This run uses the IHP SG13G2 PDK with a modified .lib file. The gates' delay, capacitance and power values were changed, so the results differ from those of the original IHP SG13G2. The other PDK files (.lef, .gds, wire RC) are unchanged.

$ cat src/rtl/rocket_countdown_core.sv
// Launch-sequence core for the rocket demo: button sync, 8 Hz/1 Hz enable
// generation, countdown/launch sequencer and display/tone decode.
module rocket_countdown_core #(
    parameter int unsigned TICK_DIV  = 125,
    parameter int unsigned COUNT_LEN = 30,
    parameter int unsigned SEQ_END   = 33,
    parameter int unsigned WARN_LEN  = 5
) (
    input  logic       clk,
    input  logic       rst,
    input  logic       btn,
    output logic [5:0] seq,
    output logic [2:0] pulse,
    output logic [3:0] disp_tens,
    output logic [3:0] disp_ones,
    output logic       launch,
    output logic [3:0] note,
    output logic [1:0] state
);

    localparam int unsigned DIV_W = $clog2(TICK_DIV);
    localparam int unsigned SEQ_W = 6;

    typedef enum logic [1:0] {
        S_IDLE   = 2'd0,
        S_COUNT  = 2'd1,
        S_LAUNCH = 2'd2,
        S_DONE   = 2'd3
    } state_e;

    state_e             state_q, state_d;
    logic [2:0]         sync_q, sync_d;
    logic [DIV_W-1:0]   div_q, div_d;
    logic [2:0]         ph_q, ph_d;
    logic [SEQ_W-1:0]   seq_q, seq_d;
    logic [2:0]         pulse_q, pulse_d;
    logic               launch_q, launch_d;
    logic [3:0]         note_q, note_d;
    logic               btn_evt, tick, step;
    logic [SEQ_W-1:0]   rem_d, rem_c;

    always_comb begin
        // Synchronizer holds the inverted button, so its all-zero reset value
        // reads as "pressed" and a button held through reset gives no event.
        sync_d   = {sync_q[1:0], ~btn};
        btn_evt  = sync_q[2] & ~sync_q[1];

        tick     = (div_q == DIV_W'(TICK_DIV - 1));
        step     = tick && (ph_q == 3'd7);
        div_d    = tick ? '0 : div_q + DIV_W'(1);
        ph_d     = tick ? ph_q + 3'd1 : ph_q;

        state_d  = state_q;
        seq_d    = seq_q;

        case (state_q)
            S_IDLE: begin
                if (btn_evt) begin
                    state_d = S_COUNT;
                    seq_d   = SEQ_W'(1);
                    div_d   = '0;
                    ph_d    = '0;
                end
            end
            S_COUNT: begin
                if (step) begin
                    seq_d = seq_q + SEQ_W'(1);
                    if (seq_d == SEQ_W'(COUNT_LEN + 1)) state_d = S_LAUNCH;
                end
            end
            S_LAUNCH: begin
                if (step) begin
                    seq_d = seq_q + SEQ_W'(1);
                    if (seq_d == SEQ_W'(SEQ_END)) state_d = S_DONE;
                end
            end
            S_DONE: begin
                if (btn_evt) begin
                    state_d = S_IDLE;
                    seq_d   = '0;
                end
            end
            default: state_d = S_IDLE;
        endcase

        // Registered outputs are decoded from next-state values so they line
        // up with state/seq/ph in the same cycle.
        rem_d    = (state_d == S_COUNT) ? SEQ_W'(COUNT_LEN + 1) - seq_d : '0;
        pulse_d  = ph_d;
        launch_d = (state_d == S_LAUNCH);
        note_d   = 4'd0;
        if (state_d == S_LAUNCH) begin
            note_d = 4'd3;
        end else if (state_d == S_COUNT && rem_d <= SEQ_W'(WARN_LEN) && !ph_d[2]) begin
            note_d = 4'd2;
        end else if (state_d == S_COUNT && ph_d == 3'd0) begin
            note_d = 4'd1;
        end
    end

    always_ff @(posedge clk or negedge rst) begin
        if (!rst) begin
            state_q  <= S_IDLE;
            sync_q   <= '0;
            div_q    <= '0;
            ph_q     <= '0;
            seq_q    <= '0;
            pulse_q  <= '0;
            launch_q <= 1'b0;
            note_q   <= '0;
        end else begin
            state_q  <= state_d;
            sync_q   <= sync_d;
            div_q    <= div_d;
            ph_q     <= ph_d;
            seq_q    <= seq_d;
            pulse_q  <= pulse_d;
            launch_q <= launch_d;
            note_q   <= note_d;
        end
    end

    // BCD digits of remaining seconds, decoded straight from the registers.
    always_comb begin
        rem_c     = (state_q == S_COUNT) ? SEQ_W'(COUNT_LEN + 1) - seq_q : '0;
        disp_tens = 4'(rem_c / SEQ_W'(10));
        disp_ones = 4'(rem_c % SEQ_W'(10));
    end

    assign seq    = seq_q;
    assign pulse  = pulse_q;
    assign launch = launch_q;
    assign note   = note_q;
    assign state  = state_q;

endmodule

$ cat config.mk
export PLATFORM = ihp-sg13g2
export DESIGN_NAME = rocket_countdown_core
export DESIGN_NICKNAME = d
export VERILOG_FILES = /design/src/rtl/rocket_countdown_core.sv
export SDC_FILE = /design/constraint.sdc
export NUM_CORES = 1
export LEC_CHECK = 0
export BUFFER_PORTS_ARGS = -buffer_cell sg13g2_buf_2
export CAP_MARGIN = 40
export CORE_UTILIZATION = 45
export CTS_BUF_LIST = sg13g2_buf_8
export CTS_CLUSTER_SIZE = 5
export DETAILED_ROUTE_END_ITERATION = 10
export LIB_FILES = /design/modified/sg13g2_stdcell_typ_1p20V_25C.lib
export PLACE_DENSITY = 0.68
export SYNTH_ARGS = -nofsm -noshare
export SYNTH_HDL_FRONTEND = slang
export SYNTH_SLANG_ARGS = --single-unit
export TNS_END_PERCENT = 1
$ cat constraint.sdc
create_clock -name clk -period 3.8 [get_ports clk]
set_clock_uncertainty 0.2 [all_clocks]
set_input_delay 0.76 -clock clk [delete_from_list [all_inputs] [get_ports clk]]
set_output_delay 0.76 -clock clk [all_outputs]
set_load 0.005 [all_outputs]
$ cat ihp-sg13g2_excerpts/config.mk
# Excerpt of ihp-sg13g2/config.mk
# A value set with ?= is a default, which the design's own settings replace.
export DONT_USE_CELLS += \
sg13g2_lgcp_1 \
sg13g2_sighold \
sg13g2_slgcp_1 \
sg13g2_dfrbp_2
export MIN_ROUTING_LAYER    ?= Metal2
export MAX_ROUTING_LAYER    ?= Metal5
$ cat ihp-sg13g2_excerpts/tech.lef
# Excerpt of ihp-sg13g2/lef/sg13g2_tech.lef
LAYER Metal1
  TYPE ROUTING ;
  DIRECTION HORIZONTAL ;
  PITCH 0.42 ;
  WIDTH 0.16 ;
END Metal1
LAYER Metal2
  TYPE ROUTING ;
  DIRECTION VERTICAL ;
  PITCH 0.48 ;
  WIDTH 0.20 ;
END Metal2
LAYER Metal3
  TYPE ROUTING ;
  DIRECTION HORIZONTAL ;
  PITCH 0.42 ;
  WIDTH 0.20 ;
END Metal3
LAYER Metal4
  TYPE ROUTING ;
  DIRECTION VERTICAL ;
  PITCH 0.48 ;
  WIDTH 0.20 ;
END Metal4
LAYER Metal5
  TYPE ROUTING ;
  DIRECTION HORIZONTAL ;
  PITCH 0.42 ;
  WIDTH 0.20 ;
END Metal5
# Excerpt of ihp-sg13g2/lef/sg13g2_stdcell.lef
SITE CoreSite
  CLASS CORE ;
  SIZE 0.48 BY 3.78 ;
END CoreSite
$ cat ihp-sg13g2_excerpts/setRC.tcl
# Excerpt of ihp-sg13g2/setRC.tcl
# Resistance in kohm and capacitance in pF, per um of wire. Final timing uses extracted values instead.
set_layer_rc -layer Metal2 -resistance 2.53519E-03 -capacitance 1.69121E-04
set_layer_rc -layer Metal3 -resistance 1.54329E-03 -capacitance 1.82832E-04
set_layer_rc -layer Metal4 -resistance 6.31424E-04 -capacitance 1.66454E-04
set_layer_rc -layer Metal5 -resistance 6.84051E-04 -capacitance 8.57431E-05
set_wire_rc -signal -resistance 2.07259E-03 -capacitance 1.73072E-04
set_wire_rc -clock -resistance 2.48603E-03 -capacitance 1.44812E-04
$ cat ihp-sg13g2_excerpts/modified/cells.lib
/* modified .lib (not the original values) */
/* Excerpt of the modified library that the flow read. It holds, for a selection of cell families,
   the type with the most instances after synthesis (run 1). It also covers part of the worst setup
   path after synthesis (run 1). Delay tables are given for some arcs of that path, cut to the rows
   and columns near its slews and loads. Where several tables fit an arc's edges, the slowest sets
   its delay; tables that set no delay on this path are left out. Further tables are examples, with
   their first few index points only. Everything else is left out. */
/* /design/modified/sg13g2_stdcell_typ_1p20V_25C.lib (modified) */
library (sg13g2_stdcell_typ_1p20V_25C) {
  delay_model : table_lookup;
  capacitive_load_unit (1,pf);
  leakage_power_unit : "1pW";
  time_unit : "1ns";
  voltage_unit : "1V";
  nom_voltage : 1.2;
  power_lut_template (POWER_7x7ds1) {
    variable_1 : input_transition_time;
    variable_2 : total_output_net_capacitance;
  }
  lu_table_template (TIMING_DELAY_7x7ds1) {
    variable_1 : input_net_transition;
    variable_2 : total_output_net_capacitance;
  }
  power_lut_template (passive_POWER_7x1ds1) {
    variable_1 : input_transition_time;
  }
  cell (sg13g2_a21o_1) {
    area : 12.7008;
    pin (X) {
      direction : "output";
      function : "((A1*A2)+B1)";
      timing () {
        related_pin : "B1";
        timing_sense : positive_unate;
        timing_type : combinational;
        when : "(A1 * !A2)";
        cell_rise (TIMING_DELAY_7x7ds1) {
          index_1 ("0.174, 0.3294");
          index_2 ("0.001, 0.0234");
          values ( \
            "0.187186, 0.308601", \
            "0.238486, 0.368127" \
          );
        }
      }
    }
    pin (A1) {
      direction : "input";
      capacitance : 0.00266323;
      rise_capacitance : 0.00265578;
      fall_capacitance : 0.00267069;
    }
    pin (A2) {
      direction : "input";
      capacitance : 0.00275119;
      rise_capacitance : 0.00279436;
      fall_capacitance : 0.00270801;
    }
    pin (B1) {
      direction : "input";
      capacitance : 0.002579;
      rise_capacitance : 0.00264204;
      fall_capacitance : 0.00251596;
    }
  }
  cell (sg13g2_a21oi_1) {
    area : 9.072;
    cell_leakage_power : 128.214;
    pin (Y) {
      direction : "output";
      function : "!((A1*A2)+B1)";
      timing () {
        related_pin : "A2";
        timing_sense : negative_unate;
        timing_type : combinational;
        cell_fall (TIMING_DELAY_7x7ds1) {
          index_1 ("0.0186, 0.0966");
          index_2 ("0.001, 0.0234, 0.039");
          values ( \
            "0.0756467, 0.23916, 0.349898", \
            "0.125469, 0.303759, 0.415415" \
          );
        }
      }
    }
    pin (A1) {
      direction : "input";
      capacitance : 0.00295364;
      rise_capacitance : 0.0029262;
      fall_capacitance : 0.00298108;
    }
    pin (A2) {
      direction : "input";
      capacitance : 0.0029885;
      rise_capacitance : 0.0030339;
      fall_capacitance : 0.0029431;
    }
    pin (B1) {
      direction : "input";
      capacitance : 0.00282072;
      rise_capacitance : 0.00288982;
      fall_capacitance : 0.00275163;
    }
  }
  cell (sg13g2_and2_1) {
    area : 9.072;
    cell_leakage_power : 250.45;
    pin (X) {
      direction : "output";
      function : "(A*B)";
      timing () {
        related_pin : "A";
        timing_sense : positive_unate;
        timing_type : combinational;
        cell_rise (TIMING_DELAY_7x7ds1) {
          index_1 ("0.0186, 0.0966");
          index_2 ("0.001, 0.0234");
          values ( \
            "0.078231, 0.159397", \
            "0.116215, 0.198529" \
          );
        }
      }
    }
    pin (A) {
      direction : "input";
      capacitance : 0.00190692;
      rise_capacitance : 0.00190828;
      fall_capacitance : 0.00190556;
    }
    pin (B) {
      direction : "input";
      capacitance : 0.00190209;
      rise_capacitance : 0.00194212;
      fall_capacitance : 0.00186206;
    }
  }
  cell (sg13g2_buf_1) {
    area : 7.2576;
    cell_leakage_power : 135.69;
    pin (X) {
      direction : "output";
      function : "A";
      timing () {
        related_pin : "A";
        timing_sense : positive_unate;
        timing_type : combinational;
        cell_rise (TIMING_DELAY_7x7ds1) {
          index_1 ("0.0186, 0.0966, 0.174");
          index_2 ("0.0234, 0.039");
          values ( \
            "0.14991, 0.206558", \
            "0.193996, 0.250738", \
            "0.222013, 0.278646" \
          );
        }
      }
    }
    pin (A) {
      direction : "input";
      capacitance : 0.00199178;
      rise_capacitance : 0.0020176;
      fall_capacitance : 0.00196596;
    }
  }
  cell (sg13g2_dfrbpq_1) {
    area : 48.9888;
    cell_leakage_power : 944.455;
    pin (Q) {
      direction : "output";
      function : "IQ";
      timing () {
        related_pin : "CLK";
        timing_sense : non_unate;
        timing_type : rising_edge;
        cell_rise (TIMING_DELAY_7x7ds1) {
          index_1 ("0.0186, 0.0966, 0.174");
          index_2 ("0.001, 0.0234");
          values ( \
            "0.228216, 0.323472", \
            "0.283069, 0.379165", \
            "0.320546, 0.416465" \
          );
        }
      }
    }
    pin (CLK) {
      direction : "input";
      capacitance : 0.00301895;
      rise_capacitance : 0.00323659;
      fall_capacitance : 0.00276504;
      internal_power () {
        rise_power (passive_POWER_7x1ds1) {
          index_1 ("0.0186, 0.0966");
          values ( \
            "0.00773276, 0.00746235" \
          );
        }
      }
    }
    pin (D) {
      direction : "input";
      capacitance : 0.00154739;
      rise_capacitance : 0.00153639;
      fall_capacitance : 0.00155839;
    }
    pin (RESET_B) {
      direction : "input";
      capacitance : 0.00554446;
      rise_capacitance : 0.00555528;
      fall_capacitance : 0.00553543;
    }
    ff (IQ,IQN) {
      clear : "RESET_B'";
      clocked_on : "CLK";
      next_state : "D";
    }
  }
  cell (sg13g2_inv_1) {
    area : 5.4432;
    cell_leakage_power : 93.8748;
    pin (Y) {
      direction : "output";
      function : "!(A)";
      timing () {
        related_pin : "A";
        timing_sense : negative_unate;
        timing_type : combinational;
        cell_rise (TIMING_DELAY_7x7ds1) {
          index_1 ("0.0186, 0.0966");
          index_2 ("0.001, 0.0234");
          values ( \
            "0.0230325, 0.0950845", \
            "0.0446134, 0.142664" \
          );
        }
      }
    }
    pin (A) {
      direction : "input";
      capacitance : 0.00235131;
      rise_capacitance : 0.00239374;
      fall_capacitance : 0.00230888;
    }
  }
  cell (sg13g2_mux2_1) {
    area : 18.144;
    cell_leakage_power : 374.435;
    pin (X) {
      direction : "output";
      function : "(!S*A0)+(S*A1)";
      timing () {
        related_pin : "A0";
        timing_sense : positive_unate;
        timing_type : combinational;
        cell_rise (TIMING_DELAY_7x7ds1) {
          index_1 ("0.0186, 0.0966");
          index_2 ("0.001, 0.0234, 0.039");
          values ( \
            "0.125975, 0.238582, 0.309363", \
            "0.182603, 0.295741, 0.366676" \
          );
        }
      }
    }
    pin (A0) {
      direction : "input";
      capacitance : 0.00286397;
      rise_capacitance : 0.0029077;
      fall_capacitance : 0.00282022;
    }
    pin (A1) {
      direction : "input";
      capacitance : 0.00297115;
      rise_capacitance : 0.00301471;
      fall_capacitance : 0.00292759;
    }
    pin (S) {
      direction : "input";
      capacitance : 0.00520182;
      rise_capacitance : 0.00524949;
      fall_capacitance : 0.00515415;
    }
  }
  cell (sg13g2_nand3_1) {
    area : 9.072;
    cell_leakage_power : 88.0566;
    pin (Y) {
      direction : "output";
      function : "!(A*B*C)";
      timing () {
        related_pin : "A";
        timing_sense : negative_unate;
        timing_type : combinational;
        cell_rise (TIMING_DELAY_7x7ds1) {
          index_1 ("0.0186, 0.0966, 0.174");
          index_2 ("0.001, 0.0234, 0.039");
          values ( \
            "0.0307423, 0.107265, 0.159151", \
            "0.059153, 0.158842, 0.212396", \
            "0.073251, 0.199828, 0.259554" \
          );
        }
      }
    }
    pin (A) {
      direction : "input";
      capacitance : 0.00224622;
      rise_capacitance : 0.00227428;
      fall_capacitance : 0.00221816;
    }
    pin (B) {
      direction : "input";
      capacitance : 0.0023474;
      rise_capacitance : 0.00242963;
      fall_capacitance : 0.00226517;
    }
    pin (C) {
      direction : "input";
      capacitance : 0.00232375;
      rise_capacitance : 0.0024182;
      fall_capacitance : 0.00222931;
    }
  }
  cell (sg13g2_nor2_1) {
    area : 7.2576;
    cell_leakage_power : 108.63;
    pin (Y) {
      direction : "output";
      function : "!(A+B)";
      timing () {
        related_pin : "A";
        timing_sense : negative_unate;
        timing_type : combinational;
        cell_fall (TIMING_DELAY_7x7ds1) {
          index_1 ("0.0186, 0.0966, 0.174");
          index_2 ("0.001, 0.0234");
          values ( \
            "0.0440072, 0.134154", \
            "0.0900142, 0.215682", \
            "0.116398, 0.277629" \
          );
        }
      }
      internal_power () {
        related_pin : "B";
        rise_power (POWER_7x7ds1) {
          index_1 ("0.0186, 0.0966, 0.174");
          index_2 ("0.001, 0.0234, 0.039");
          values ( \
            "0.00197527, 0.00234472, 0.00234694", \
            "0.0019015, 0.00212074, 0.00215215", \
            "0.00203776, 0.00210118, 0.00211801" \
          );
        }
      }
    }
    pin (A) {
      direction : "input";
      capacitance : 0.00304068;
      rise_capacitance : 0.00301218;
      fall_capacitance : 0.00306918;
    }
    pin (B) {
      direction : "input";
      capacitance : 0.00291906;
      rise_capacitance : 0.00299277;
      fall_capacitance : 0.00284534;
    }
  }
  cell (sg13g2_o21ai_1) {
    area : 9.072;
    cell_leakage_power : 151.968;
    pin (Y) {
      direction : "output";
      function : "!((A1+A2)*B1)";
      timing () {
        related_pin : "A1";
        timing_sense : negative_unate;
        timing_type : combinational;
        cell_rise (TIMING_DELAY_7x7ds1) {
          index_1 ("0.0186, 0.0966");
          index_2 ("0.001, 0.0234");
          values ( \
            "0.114967, 0.384638", \
            "0.163999, 0.440375" \
          );
        }
      }
      internal_power () {
        related_pin : "B1";
        rise_power (POWER_7x7ds1) {
          index_1 ("0.0186, 0.0966");
          index_2 ("0.001, 0.0234");
          values ( \
            "0.00117378, 0.00152972", \
            "0.00106748, 0.00136613" \
          );
        }
      }
    }
    pin (A1) {
      direction : "input";
      capacitance : 0.00354013;
      rise_capacitance : 0.00363739;
      fall_capacitance : 0.00344287;
    }
    pin (A2) {
      direction : "input";
      capacitance : 0.00350763;
      rise_capacitance : 0.00370392;
      fall_capacitance : 0.00331134;
    }
    pin (B1) {
      direction : "input";
      capacitance : 0.00337011;
      rise_capacitance : 0.0034646;
      fall_capacitance : 0.00327562;
    }
  }
  cell (sg13g2_or2_1) {
    area : 9.072;
    cell_leakage_power : 113.746;
    pin (X) {
      direction : "output";
      function : "(A+B)";
      timing () {
        related_pin : "A";
        timing_sense : positive_unate;
        timing_type : combinational;
        cell_rise (TIMING_DELAY_7x7ds1) {
          index_1 ("0.0186, 0.0966, 0.174");
          index_2 ("0.001, 0.0234, 0.039");
          values ( \
            "0.100333, 0.217767, 0.295078", \
            "0.166484, 0.28485, 0.362255", \
            "0.209145, 0.329058, 0.40639" \
          );
        }
      }
    }
    pin (A) {
      direction : "input";
      capacitance : 0.00286375;
      rise_capacitance : 0.00285279;
      fall_capacitance : 0.0028747;
    }
    pin (B) {
      direction : "input";
      capacitance : 0.00266466;
      rise_capacitance : 0.00272479;
      fall_capacitance : 0.00260451;
    }
  }
  cell (sg13g2_tielo) {
    area : 7.2576;
    cell_leakage_power : 104.126;
    pin (L_LO) {
      direction : "output";
      function : "0";
    }
  }
  cell (sg13g2_xor2_1) {
    area : 14.5152;
    cell_leakage_power : 208.843;
    pin (X) {
      direction : "output";
      function : "(A^B)";
      timing () {
        related_pin : "A";
        timing_sense : non_unate;
        timing_type : combinational;
        cell_rise (TIMING_DELAY_7x7ds1) {
          index_1 ("0.0186, 0.0966");
          index_2 ("0.001, 0.0234");
          values ( \
            "0.117452, 0.381334", \
            "0.174679, 0.447534" \
          );
        }
      }
    }
    pin (A) {
      direction : "input";
      capacitance : 0.00453876;
      rise_capacitance : 0.00459278;
      fall_capacitance : 0.00448474;
    }
    pin (B) {
      direction : "input";
      capacitance : 0.00405713;
      rise_capacitance : 0.00412125;
      fall_capacitance : 0.00399302;
    }
  }
}
(results with the modified .lib)
=== Word level (Yosys, flattened, before mapping) ===
Cells that the tools add are included.

* Bits in registers: 26
* Word-level logic and storage cells: 57

* Magnitude comparators: 1
* Add/sub/neg operators: 5
* Reduce and logical (&&, ||, !) cells: 8
* Equality and inequality tests: 9
* Div/mod/pow operators: 2
* Bitwise operators: 3
* Muxes and demuxes: 22

{| class="wikitable"
|+ Operator list
! operator !! count
|-
| $mux W6 || 5
|-
| $mux W7 || 3
|-
| $pmux W6 S3 || 1
|-
| $mux W2 || 8
|-
| $sub A5 B6 Y6 const A || 2
|-
| $mux W3 || 3
|-
| $pmux W2 S4 || 1
|-
| $add A7 B1 Y7 const B || 1
|-
| $eq A7 B7 Y1 const B || 1
|-
| $add A6 B1 Y6 const B || 1
|-
| $div A6 B4 Y6 const B || 1
|-
| $eq A2 B2 Y1 const B || 3
|-
| $eq A6 B5 Y1 const B || 1
|-
| $eq A6 B6 Y1 const B || 1
|-
| $le A6 B3 Y1 const B || 1
|-
| $mod A6 B4 Y6 const B || 1
|-
| $eq A2 B1 Y1 const B || 2
|-
| $logic_and A1 B1 Y1 || 4
|-
| $add A3 B1 Y3 const B || 1
|-
| $eq A3 B3 Y1 const B || 1
|-
| $logic_not A3 Y1 || 1
|-
| $logic_not A2 Y1 || 1
|-
| $not A1 Y1 || 2
|-
| $reduce_or A2 Y1 || 1
|-
| other kinds (3) || 3
|}

=== Depth between registers and ports, before layout ===
Gate-level depths: netlist (run 1).

* Word-level depth: 12
* Depth in mapped cells: 8

=== Least setup slack after synthesis (run 1) ===
Ideal clock, no wire load.

* Path kind: register to output
* From: register seq_q[5], in the netlist seq[5]
* To: output disp_ones[1]
* Slack: 1446 ps
* Data required time: 2840 ps
* Path buffers: 1
* Cell stages (with the launch flop): 7
* Arrival time: 1394 ps
* Path through: dfrbpq_1 > buf_1 > nor2_1 > a21o_1 > a221oi_1 > a21o_1 > a21oi_1

* Longest elaborated chain between the ends: 3

{| class="wikitable"
|+ RTL lines
! item !! RTL line !! source
|-
| from (decl) || 35 || <nowiki>logic [SEQ_W-1:0] seq_q, seq_d;</nowiki>
|-
| from (signal assigned) || 116 || <nowiki>seq_q <= seq_d;</nowiki>
|-
| $sub A5 B6 Y6 || 125 || <nowiki>rem_c = (state_q == S_COUNT) ? SEQ_W'(COUNT_LEN + 1) - seq_q : '0;</nowiki>
|-
| $mux W6 || 125 ||
|-
| $mod A6 B4 Y6 || 127 || <nowiki>disp_ones = 4'(rem_c % SEQ_W'(10));</nowiki>
|-
| to (decl) || 15 || <nowiki>output logic [3:0] disp_ones,</nowiki>
|}

Every way passes these cells.

=== Worst setup path after layout (run 1) ===
Same ends and word-level chain as after synthesis.

=== Cells and area after synthesis (run 1), for the excerpt's cell types ===
{| class="wikitable"
|+ Instances and area
! cell type !! count !! area of all instances (um^2)
|-
| dfrbpq_1 || 24 || 1175.7
|-
| nor2_1 || 22 || 159.7
|-
| o21ai_1 || 14 || 127.0
|-
| a21oi_1 || 13 || 117.9
|-
| buf_1 || 13 || 94.3
|-
| nand3_1 || 12 || 108.9
|-
| xor2_1 || 7 || 101.6
|-
| and2_1 || 7 || 63.5
|-
| inv_1 || 7 || 38.1
|-
| or2_1 || 4 || 36.3
|-
| mux2_1 || 2 || 36.3
|-
| a21o_1 || 2 || 25.4
|-
| tielo || 1 || 7.3
|-
| types not in the excerpt (21) || 64 || 725.7
|-
| total || 192 || 2817.7
|}

=== Worst setup path after synthesis (run 1), arc by arc ===
Ideal clock, no wire load.

* Path kind: register to output
* Launch clock arrival: 0.0000 ns

{| class="wikitable"
|+ Arcs
! cell type !! arc !! edges !! slew at the input (ns) !! load (pF) !! cell delay (ns)
|-
| dfrbpq_1 || CLK -> Q || rise -> rise || 0.0000 || 0.0111 || 0.2579
|-
| buf_1 || A -> X || rise -> rise || 0.0816 || 0.0292 || 0.2065
|-
| nor2_1 || A -> Y || rise -> fall || 0.1654 || 0.0060 || 0.1487
|-
| a21o_1 || A2 -> X || fall -> fall || 0.0990 || 0.0029 || 0.2386
|-
| a221oi_1 || B1 -> Y || fall -> rise || 0.0495 || 0.0026 || 0.2090
|-
| a21o_1 || B1 -> X || rise -> rise || 0.1852 || 0.0030 || 0.2020
|-
| a21oi_1 || A2 -> Y || rise -> fall || 0.0572 || 0.0050 || 0.1308
|}

* Arrival time: 1.3935 ns
* Data required time: 2.8400 ns
* Slack: 1.4465 ns

(results with the modified .lib)
==> metrics.yaml, run 1 <==
worst_setup_path:
  critPathMostFrequentCell: "a21o_1"
  slowest_stage: "dfrbpq_1"
  reg2reg_slack_ps: 1120
  worstPathArrival_ps: 1970
  r2r-start: "div_q[2]"
  end_kind: "output pin"
  path_cells: "buf_1 -> nor2_1 -> a21o_1 -> a221oi_1 -> a21o_1 -> a21oi_1 -> buf_2"
  cp_data_required_time_ps: 2840
  timing.rr.end: "note[1]"
  cp_slowest_stage_delay_ps: 310
  rr_worst_depth: 6
  crit_path_max_fanout: 8
  crit_type: "flop to output pin"
  startpoint_type: "flop"
routing:
  wirelength_um: 4940
  wl_metal3_um: 2330
  via_count: 1383
  drc_errors: 0
  metal2_length_um: 2540
  drt_iter0_markers: 89
  dr.pass1.iters: 4
  wl_metal4_um: 69
  wl_per_cell_um: 22.6
  via_per_inst: 6.32
  postRouteAntennaNets: 0
power_and_ir_drop:
  pwr-share-comb: 0.119
  clock_power_share: 0.278
  internal-power_uw: 363
  p_sw_uw: 108
  power.leakage_nw: 321
  fin_total_pwr_uw: 471
  peakVddDrop_uv: 1570
  power.share.switching: 0.230
  power_density_nw_per_um2: 152
  power_frac_seq: 0.604
die:
  n_tap_cell: 0
  floorplan.initialDensity: 0.473
  core_um2: 5950
  die-area_um2: 13000
  die_h_um: 114
  die_w_um: 114
  placementRows: 20
  io_pins: 27
timing:
  hold_viol: 0
  holdWs_ps: 105
  tns_ps: 0
  period_needed_ps: 2930
  min_period_over_period: 0.771
  drv_fanout: 0
  final_max_slew_viol_count: 0
  worst_pin_slew_ps: 438
  fin_ws_ps: 871
  setup_viol: 0
  relSlewSlack: 0.825
  fmax_ghz: 0.341
  rsz0062_at_grt: "no"
worst_hold_path:
  min_path_type: "flop to flop"
  hold_path_startpoint: "sync_q[0]"
  hold_end: "sync_q[1]"
  hold_depth: 0
logic_synthesis:
  yosysMostFrequentCell: "dfrbpq_1"
  synthFlopType: "dfrbpq_1"
  yosysWarningCount: 1
  synth_top_area_frac: 0.417
  synth_top_area_cell: "dfrbpq_1"
  ys_ff_latch: 24
  synth_common_cells: "dfrbpq_1, nor2_1, o21ai_1, a21oi_1, buf_1"
  ys_types: 34
  ys_top_cells_by_area: "dfrbpq_1, nor2_1, o21ai_1"
  syn_area_um2: 2820
  synth.avg_cell_area_um2: 14.7
  synth_cells: 192
  yosysSeqAreaShare: 0.417
placed_design:
  gp_congestion: 0.488
  place_hpwl_um: 3890
  placed_cells: 214
  post-place-ws_ps: 1110
  io_buffers: 23
  placed_area_um2: 2980
cts:
  cts_setup_buffers: 0
  clock-sinks: 24
  hold_buffers: 0
  cts.clk_slew.worst_paths_ps: 40
  clockBufferDepth: 2
  cts_resized: 0
  cts_tree: "done"
  clk_latency_ps: 190
  h-tree-depth: 2
  root_buffer: "buf_8"
  cts_buffers: 5
grt:
  grt_max_degree: 9
  grt_pass1_wl_um: 8320
  antenna_found_initial: 0
  grt_pass1_vias: 1445
  grtUsageTotal: 0.0566
  grt_overflow_total: 0
run:
  maxCapViolations: 0
finish:
  antenna_cells: 0
  area_delta_synth_final_pct: 9.92
  final_cells: 219
  fin_nets: 224
  drive_gt1_frac: 0.164
  post-route-util: 0.520
  fin_area_um2: 3100
outcome:
  status: "finished clean"
routing by layer:
metal	GRT usage	part of all wire	up-vias
Metal1	-	-	725
Metal2	0.134	0.51	638
Metal3	0.0964	0.47	20
Metal4	0	0.014	0
Metal5	0	0	-
how the worst max path moves through the flow:
stage                      start      endpoint  slack [ps]
after global placement    seq[5]  disp_ones[1]        1170
after CTS                 seq[5]  disp_ones[1]         890
final                     seq[5]  disp_ones[1]         870
after floorplan           seq[5]  disp_ones[1]        1450
after detailed placement  seq[5]  disp_ones[1]        1110
after global routing      seq[5]  disp_ones[1]         730
flip-flops by register name, indices dropped and copies added, names as in the netlist:
| name | count |
|---|---|
| pulse | 3 |
| launch | 1 |
| seq | 6 |
| note | 2 |
| state | 2 |
| sync_q | 3 |
| div_q | 7 |
worst max-delay path, delay by kind of cell (launching register included):
family | cells | cell delay, ps
DFF | 1 | 310
and+or+nand+nor | 1 | 230
buffers and inverters | 2 | 390
AOI/OAI and AO/OA | 4 | 870
power groups by stage:
stage | registers (mW) | clock network (mW) | logic, mW
final | 0.285 | 0.131 | 0.0559
after global routing | 0.288 | 0.143 | 0.0639
after CTS | 0.284 | 0.135 | 0.0561
after detailed placement | 0.287 | 0 | 0.0561
after global placement | 0.286 | 0 | 0.0537
after floorplan | 0.280 | 0 | 0.0456
cells by family after synthesis:
logic type,count (synthesis),synth area share
buffers and inverters,23,0.0689
other,1,0.00258
AOI/OAI and AO/OA,35,0.126
DFF,24,0.417
xor gates and xnor gates,13,0.0670
and+or+nand+nor,94,0.306
muxes,2,0.0129
cells in the final DEF (no fill, tap or decap), drive strengths merged:
cell / synthesis / layout
nand2b: 7 / 7
nand4: 3 / 3
nand2: 11 / 11
nand3b: 2 / 2
and3: 1 / 1
inv: 7 / 7
or2: 5 / 5
a21oi: 13 / 13
nor2b: 7 / 7
nor2: 23 / 23
o21ai: 14 / 14
nor4: 4 / 4
buf: 16 / 41
nand3: 12 / 12
a21o: 2 / 2
mux2: 2 / 2
or3: 1 / 1
or4: 1 / 1
xor2: 7 / 7
nor3: 6 / 6
a22oi: 1 / 1
and2: 9 / 9
a221oi: 5 / 5
and4: 2 / 2
tielo: 1 / 3
dfrbpq: 24 / 24
xnor2: 6 / 6
final cells by class:
class / count / area [um^2]
inverters: 7 / 38.1
repair buffers: 36 / 303
clock buffers: 5 / 118
flip-flops and latches: 24 / 1180
fillers: 375 / 2850
multi-input cells: 144 / 1440
tie cells: 3 / 21.8
No activity file was read; power rests on OpenSTA's default activity.
==> run 2: changes to the inputs <==
--- a/config.mk
+++ b/config.mk
@@ -5,6 +5,7 @@
 export SDC_FILE = /design/constraint.sdc
 export NUM_CORES = 1
 export LEC_CHECK = 0
+export ABC_AREA = 1
 export BUFFER_PORTS_ARGS = -buffer_cell sg13g2_buf_2
 export CAP_MARGIN = 40
 export CORE_UTILIZATION = 45
@@ -12,7 +13,7 @@
 export CTS_CLUSTER_SIZE = 5
 export DETAILED_ROUTE_END_ITERATION = 10
 export LIB_FILES = /design/modified/sg13g2_stdcell_typ_1p20V_25C.lib
-export PLACE_DENSITY = 0.68
+export PLACE_DENSITY = 0.71
 export SYNTH_ARGS = -nofsm -noshare
 export SYNTH_HDL_FRONTEND = slang
 export SYNTH_SLANG_ARGS = --single-unit
==> constraint.sdc (replaced) <==
create_clock -name clk -period 2.6 [get_ports clk]
set_clock_uncertainty 0.2 [all_clocks]
set_input_delay 0.52 -clock clk [delete_from_list [all_inputs] [get_ports clk]]
set_output_delay 0.52 -clock clk [all_outputs]
set_load 0.005 [all_outputs]
(results with the modified .lib)
==> metrics.yaml, run 2 <==
outcome:
  status: "finished clean"  # unchanged
worst_setup_path:
  crit_path_max_fanout: 5  # was 8
  crit_type: "flop to output pin"  # unchanged
  critPathMostFrequentCell: "inv_1"  # was a21o_1
  critPathLaunch: "seq[4]"  # was seq[5]
  path_cells: "inv_1 -> nor3_2 -> inv_1 -> nand2_1 -> nand3_1 -> or2_1 -> nand3_1 -> inv_1 -> buf_2"  # was buf_1 -> nor2_1 -> a21o_1 -> a221oi_1 -> a21o_1 -> a21oi_1 -> buf_2
  slowest_stage: "dfrbpq_1"  # unchanged
  rr_worst_depth: 14  # was 6
  cp.buffers_inverters: 4  # was 2
  timing.rr.end: "note[1]"  # unchanged
  startpoint_type: "flop"  # unchanged
  r2r-start: "seq[0]"  # was div_q[2]
  cp_data_required_time_ps: 1880  # was 2840 ps
  end_kind: "output pin"  # unchanged
  cp_slowest_stage_delay_ps: 310  # about the same
  worstPathArrival_ps: 1670  # was 1970 ps
  reg2reg_slack_ps: 750  # was 1120 ps
  crit_family: "simple AND/OR/NAND/NOR gates"  # was compound AO/OA/AOI/OAI gates
die:
  io_pins: 27  # unchanged
  core_um2: 5910  # was 5950 um^2
  die_w_um: 114  # about the same
  placementRows: 20  # unchanged
  die-area_um2: 12900  # was 13000 um^2
  floorplan.initialDensity: 0.472  # was 0.473
  n_tap_cell: 0  # unchanged
  die_h_um: 114  # about the same
worst_hold_path:
  hold_end: "sync_q[1]"  # unchanged
  hold_depth: 0  # unchanged
  hold_path_startpoint: "sync_q[0]"  # unchanged
  min_path_type: "flop to flop"  # unchanged
routing:
  wl_per_cell_um: 17.7  # was 22.6 um
  drc_errors: 0  # unchanged
  metal2_length_um: 2590  # was 2540 um
  dr.pass1.iters: 4  # unchanged
  postRouteAntennaNets: 0  # unchanged
  via_per_inst: 5.06  # was 6.32
  wl_metal3_um: 1930  # was 2330 um
  highest_layer: "Metal4"  # unchanged
  drt_iter0_markers: 48  # was 89
  wirelength_um: 4560  # was 4940 um
  via_count: 1306  # was 1383
  wl_metal4_um: 48  # was 69 um
timing:
  hold_viol: 0  # unchanged
  relSlewSlack: 0.873  # was 0.825
  rsz0062_at_grt: "no"  # unchanged
  final_max_slew_viol_count: 0  # unchanged
  worst_pin_slew_ps: 318  # was 438 ps
  fmax_ghz: 0.418
  tns_ps: 0  # unchanged
  setup_viol: 0  # unchanged
  drv_fanout: 0  # unchanged
  period_needed_ps: 2390
  min_period_over_period: 0.920
logic_synthesis:
  synth.avg_cell_area_um2: 12.2  # was 14.7 um^2
  synth_top_area_frac: 0.421  # was 0.417
  synthFlopType: "dfrbpq_1"  # unchanged
  synth_common_cells: "nand2_1, inv_1, nand3_1, dfrbpq_1, nand2_2"  # was dfrbpq_1, nor2_1, o21ai_1, a21oi_1, buf_1
  ys_types: 18  # was 34
  syn_area_um2: 2790  # was 2820 um^2
  ys_top_cells_by_area: "dfrbpq_1, nand2_1, nand3_1"  # was dfrbpq_1, nor2_1, o21ai_1
  yosysMostFrequentCell: "nand2_1"  # was dfrbpq_1
  yosysSeqAreaShare: 0.421  # was 0.417
  synth_top_area_cell: "dfrbpq_1"  # unchanged
  synth_cells: 228  # was 192
  yosysWarningCount: 1  # unchanged
  ys_ff_latch: 24  # unchanged
cts:
  h-tree-depth: 2  # unchanged
  cts_tree: "done"  # unchanged
  root_buffer: "buf_8"  # unchanged
  cts.clk_slew.worst_paths_ps: 40  # about the same
  hold_buffers: 0  # unchanged
  cts_setup_buffers: 0  # unchanged
  clk_latency_ps: 190  # about the same
  clockBufferDepth: 2  # unchanged
  cts_buffers: 5  # unchanged
  cts_resized: 0  # unchanged
  clock-sinks: 24  # unchanged
finish:
  fin_nets: 263  # was 224
  fillers: 359  # was 375
  layout_common_cells: "nand2_1, inv_1, nand3_1"  # was dfrbpq_1, buf_2, nor2_1
  final_cells: 258  # was 219
  largest-register: "div_q"  # unchanged
  final_common_cell: "nand2_1"  # was dfrbpq_1
  antenna_cells: 0  # unchanged
  largest_register_ffs: 7  # unchanged
  drive_gt1_frac: 0.256  # was 0.164
  area_delta_synth_final_pct: 12.4  # was 9.92%
grt:
  grt_pass1_wl_um: 7780  # was 8320 um
  grt_overflow_total: 0  # unchanged
  grtUsageTotal: 0.0545  # was 0.0566
  grt_max_degree: 9  # unchanged
  grt_pass1_vias: 1370  # was 1445
  antenna_found_initial: 0  # unchanged
power_and_ir_drop:
  fin_total_pwr_uw: 875  # was 471 uW
  p_sw_uw: 255  # was 108 uW
  pwr-share-comb: 0.264  # was 0.119
  power_density_nw_per_um2: 279  # was 152 nW/um^2
  power.share.switching: 0.292  # was 0.230
  power.leakage_nw: 318  # was 321 nW
  power_frac_seq: 0.518  # was 0.604
  peakVddDrop_uv: 2070  # was 1570 uV
  internal-power_uw: 619  # was 363 uW
  clock_power_share: 0.217  # was 0.278
placed_design:
  io_buffers: 23  # unchanged
  placed_cells: 253  # was 214
  place_hpwl_um: 3800  # was 3890 um
  gp_congestion: 0.472  # was 0.488
run:
  maxCapViolations: 0  # unchanged
-- run 2: worst reg2reg max path, stage delays in order, from the launching register on --
cell and delay [ps]:
dfrbpq_1 360, nand2_1 100, inv_1 70, nand3_1 130
nand2_1 70, nand2_1 60, inv_1 60, nand3_1 100
nand2_1 80, nand3_1 110, inv_2 40, nand3_1 130
inv_1 70, nand2_2 60, nand2_2 40
-- run 2: power by group through the flow --
stage	clock, mW	combinational [mW]	sequential [mW]
2_1_floorplan	0	0.161	0.448
3_3_place_gp	0	0.228	0.455
3_5_place_dp	0	0.236	0.456
4_1_cts	0.198	0.237	0.453
5_1_grt	0.212	0.275	0.461
6_report	0.190	0.231	0.453
-- run 2: logic make-up (layout without fill, tap and decap cells) --
logic type	count (synthesis)	in the layout	synth area share
other	1	3	0.00260
xor gates and xnor gates	1	1	0.00520
AOI/OAI and AO/OA	8	8	0.0260
buffers and inverters	67	95	0.146
DFF	24	24	0.421
and+or+nand+nor	127	127	0.399
-- run 2: cell type report --
cell class,count,area [um^2],area share
Clock buffer,5,118,0.0376
Inverter,64,385,0.123
Multi-Input combinational cell,136,1200,0.383
Sequential cell,24,1180,0.377
Tie cell,3,21.8,0.00694
Timing Repair Buffer,26,230,0.0735
-- run 2: how the worst max path moves through the flow --
stage / slack [ps] / end / cells after the start
after CTS: 100 / disp_ones[3] / 9
after detailed placement: 320 / disp_ones[3] / 9
final: 210 / disp_ones[3] / 9
after floorplan: 660 / disp_ones[2] / 16
after global routing: 6 / disp_ones[1] / 17
after global placement: 360 / disp_ones[3] / 9
-- run 2: per-stage QoR --
stage | cell area, um^2 | utilization | worst slack [ps] | hold WS (ps)
floorplan | 2810 | - | 662 | 72.1
global placement | 3010 | 0.510 | 355 | 72.9
finish | 3140 | 0.530 | 209 | 87.5
global route | 3140 | 0.530 | 6.25 | 99.2
CTS | 3130 | 0.529 | 96.5 | 88.8
detailed placement | 3010 | 0.510 | 321 | 73.1
-- run 2: layer usage --
layer   global-route usage  vias to the layer above
Metal1                   -                      759
Metal2               0.136                      537
Metal3              0.0874                       10
Metal4                   0                        0
Metal5                   0                        -
==> run 3: changes to the inputs <==
--- a/config.mk
+++ b/config.mk
@@ -12,8 +12,10 @@
 export CTS_BUF_LIST = sg13g2_buf_8
 export CTS_CLUSTER_SIZE = 5
 export DETAILED_ROUTE_END_ITERATION = 10
+export GPL_ROUTABILITY_DRIVEN = 0
 export LIB_FILES = /design/modified/sg13g2_stdcell_typ_1p20V_25C.lib
 export PLACE_DENSITY = 0.71
+export RECOVER_POWER = 50
 export SYNTH_ARGS = -nofsm -noshare
 export SYNTH_HDL_FRONTEND = slang
 export SYNTH_SLANG_ARGS = --single-unit
(results with the modified .lib)
==> metrics.yaml, run 3 (synthesis results as in run 2) <==
die:
  n_tap_cell: 0  # unchanged
  core_um2: 5910  # unchanged
  floorplan.initialDensity: 0.472  # unchanged
  die_w_um: 114  # unchanged
  die_h_um: 114  # unchanged
  io_pins: 27  # unchanged
  placementRows: 20  # unchanged
  die-area_um2: 12900  # unchanged
cts:
  cts_buffers: 5  # unchanged
  cts.clk_slew.worst_paths_ps: 40  # about the same
  clk_latency_ps: 190  # about the same
  root_buffer: "buf_8"  # unchanged
  clockBufferDepth: 2  # unchanged
  clock-sinks: 24  # unchanged
  cts_setup_buffers: 0  # unchanged
  h-tree-depth: 2  # unchanged
  hold_buffers: 0  # unchanged
  cts_tree: "done"  # unchanged
finish:
  area_delta_synth_final_pct: 12.0  # was 12.4%
  layout_common_cells: "nand2_1, inv_1, nand3_1"  # unchanged
  fin_area_um2: 3130  # was 3140 um^2
  drive_gt1_frac: 0.233  # was 0.256
  final_common_cell: "nand2_1"  # unchanged
  fin_nets: 263  # unchanged
  largest_register_ffs: 7  # unchanged
  post-route-util: 0.529  # was 0.530
  antenna_cells: 0  # unchanged
  largest-register: "div_q"  # unchanged
timing:
  fin_ws_ps: 212  # was 209 ps
  min_period_over_period: 0.918  # was 0.920
  setup_viol: 0  # unchanged
  tns_ps: 0  # unchanged
  relSlewSlack: 0.872  # was 0.873
  worst_pin_slew_ps: 320  # was 318 ps
  rsz0062_at_grt: "no"  # unchanged
  final_max_slew_viol_count: 0  # unchanged
  drv_fanout: 0  # unchanged
  hold_viol: 0  # unchanged
  fmax_ghz: 0.419  # was 0.418 GHz
  period_needed_ps: 2390  # about the same
placed_design:
  placed_area_um2: 3010  # unchanged
  post-place-ws_ps: 321  # unchanged
  place_hpwl_um: 3800  # unchanged
  io_buffers: 23  # unchanged
worst_setup_path:
  startpoint_type: "flop"  # unchanged
  end_kind: "output pin"  # unchanged
  crit_type: "flop to output pin"  # unchanged
  cp_data_required_time_ps: 1880  # about the same
  crit_path_max_fanout: 6  # was 5
  worstPathArrival_ps: 1670  # about the same
routing:
  dr.pass1.iters: 4  # unchanged
  drt_iter0_markers: 37  # was 48
  via_count: 1315  # was 1306
  wirelength_um: 4570  # was 4560 um
  postRouteAntennaNets: 0  # unchanged
  wl_per_cell_um: 17.7  # about the same
  drc_errors: 0  # unchanged
  via_per_inst: 5.10  # was 5.06
grt:
  grt_overflow_total: 0  # unchanged
  grtUsageTotal: 0.0545  # unchanged
  grt_pass1_wl_um: 7780  # unchanged
  grt_max_degree: 9  # unchanged
  grt_pass1_vias: 1370  # unchanged
  antenna_found_initial: 0  # unchanged
power_and_ir_drop:
  clock_power_share: 0.218  # was 0.217
  internal-power_uw: 618  # was 619 uW
  peakVddDrop_uv: 2070  # about the same
  power_density_nw_per_um2: 279  # about the same
  p_sw_uw: 255  # about the same
  pwr-share-comb: 0.263  # was 0.264
  power.share.switching: 0.292  # about the same
  power.leakage_nw: 319  # was 318 nW
  power_frac_seq: 0.519  # was 0.518
  fin_total_pwr_uw: 873  # was 875 uW
outcome:
  status: "finished clean"  # unchanged
worst_hold_path:
  min_path_type: "flop to flop"  # unchanged
run:
  maxCapViolations: 0  # unchanged
run 3: cell count changes in the layout (fill, tap and decap cells not counted):
| cell | change |
|---|---|
| buf_1 | +6 |
| buf_2 | -6 |
run 3: final timing paths:
| kind | start | end | slack (ps) | cells past startpoint |
|---|---|---|---|---|
| hold reg to reg | sync_q[0] | sync_q[1] | 90 | 0 |
| hold / removal | sync_q[0] | sync_q[1] | 90 | 0 |
| max in group asynchronous | rst | pulse[1] | 1210 | 2 |
| min in group asynchronous | rst | div_q[3] | 550 | 1 |
| setup reg to reg | seq[0] | note[1] | 740 | 14 |
| setup / recovery | seq[3] | disp_ones[3] | 210 | 9 |
run 3: power by group through the flow:
stage | Sequential, mW | Combinational (mW) | Clock (mW)
floorplan | 0.448 | 0.161 | 0
global placement | 0.455 | 0.228 | 0
detailed placement | 0.456 | 0.236 | 0
CTS | 0.453 | 0.237 | 0.198
global route | 0.461 | 0.273 | 0.212
finish | 0.453 | 0.229 | 0.191
run 3: final cells by class:
class | count | area [um^2]
Tie cell | 3 | 21.8
Fill cell | 363 | 2790
Timing Repair Buffer | 26 | 220
Inverter | 64 | 385
Clock buffer | 5 | 118
Multi-Input combinational cell | 136 | 1200
Sequential cell | 24 | 1180
run 3: per-layer routing:
| layer | vias to the layer above | GRT usage | routed length, um |
|---|---|---|---|
| Metal1 | 760 | - | - |
| Metal2 | 546 | 0.136 | 2590 |
| Metal3 | 9 | 0.0874 | 1930 |
| Metal4 | 0 | 0 | 46 |
| Metal5 | - | 0 | 0 |
run 3: critical path, cell delays in order, from the launching register on:
cell	delay [ps]
dfrbpq_2	320
nand2_1	140
nor3_2	190
inv_1	120
nand2_1	70
nand3_1	190
or2_1	270
nand3_1	60
inv_1	40
buf_2	100
run 3: what timing repair did:
action                                  4_1_cts  5_1_grt
endpoints found under the setup margin        0        3
resized for setup                             0        3
hold endpoints to repair                      0        0
run 3: per-stage QoR:
stage                     hold WS [ps]  cells
after CTS                         88.8    258
after detailed placement          73.1    253
final                             87.5    258
after global routing              99.2    258
after floorplan                   72.1    230
after global placement            72.9    253
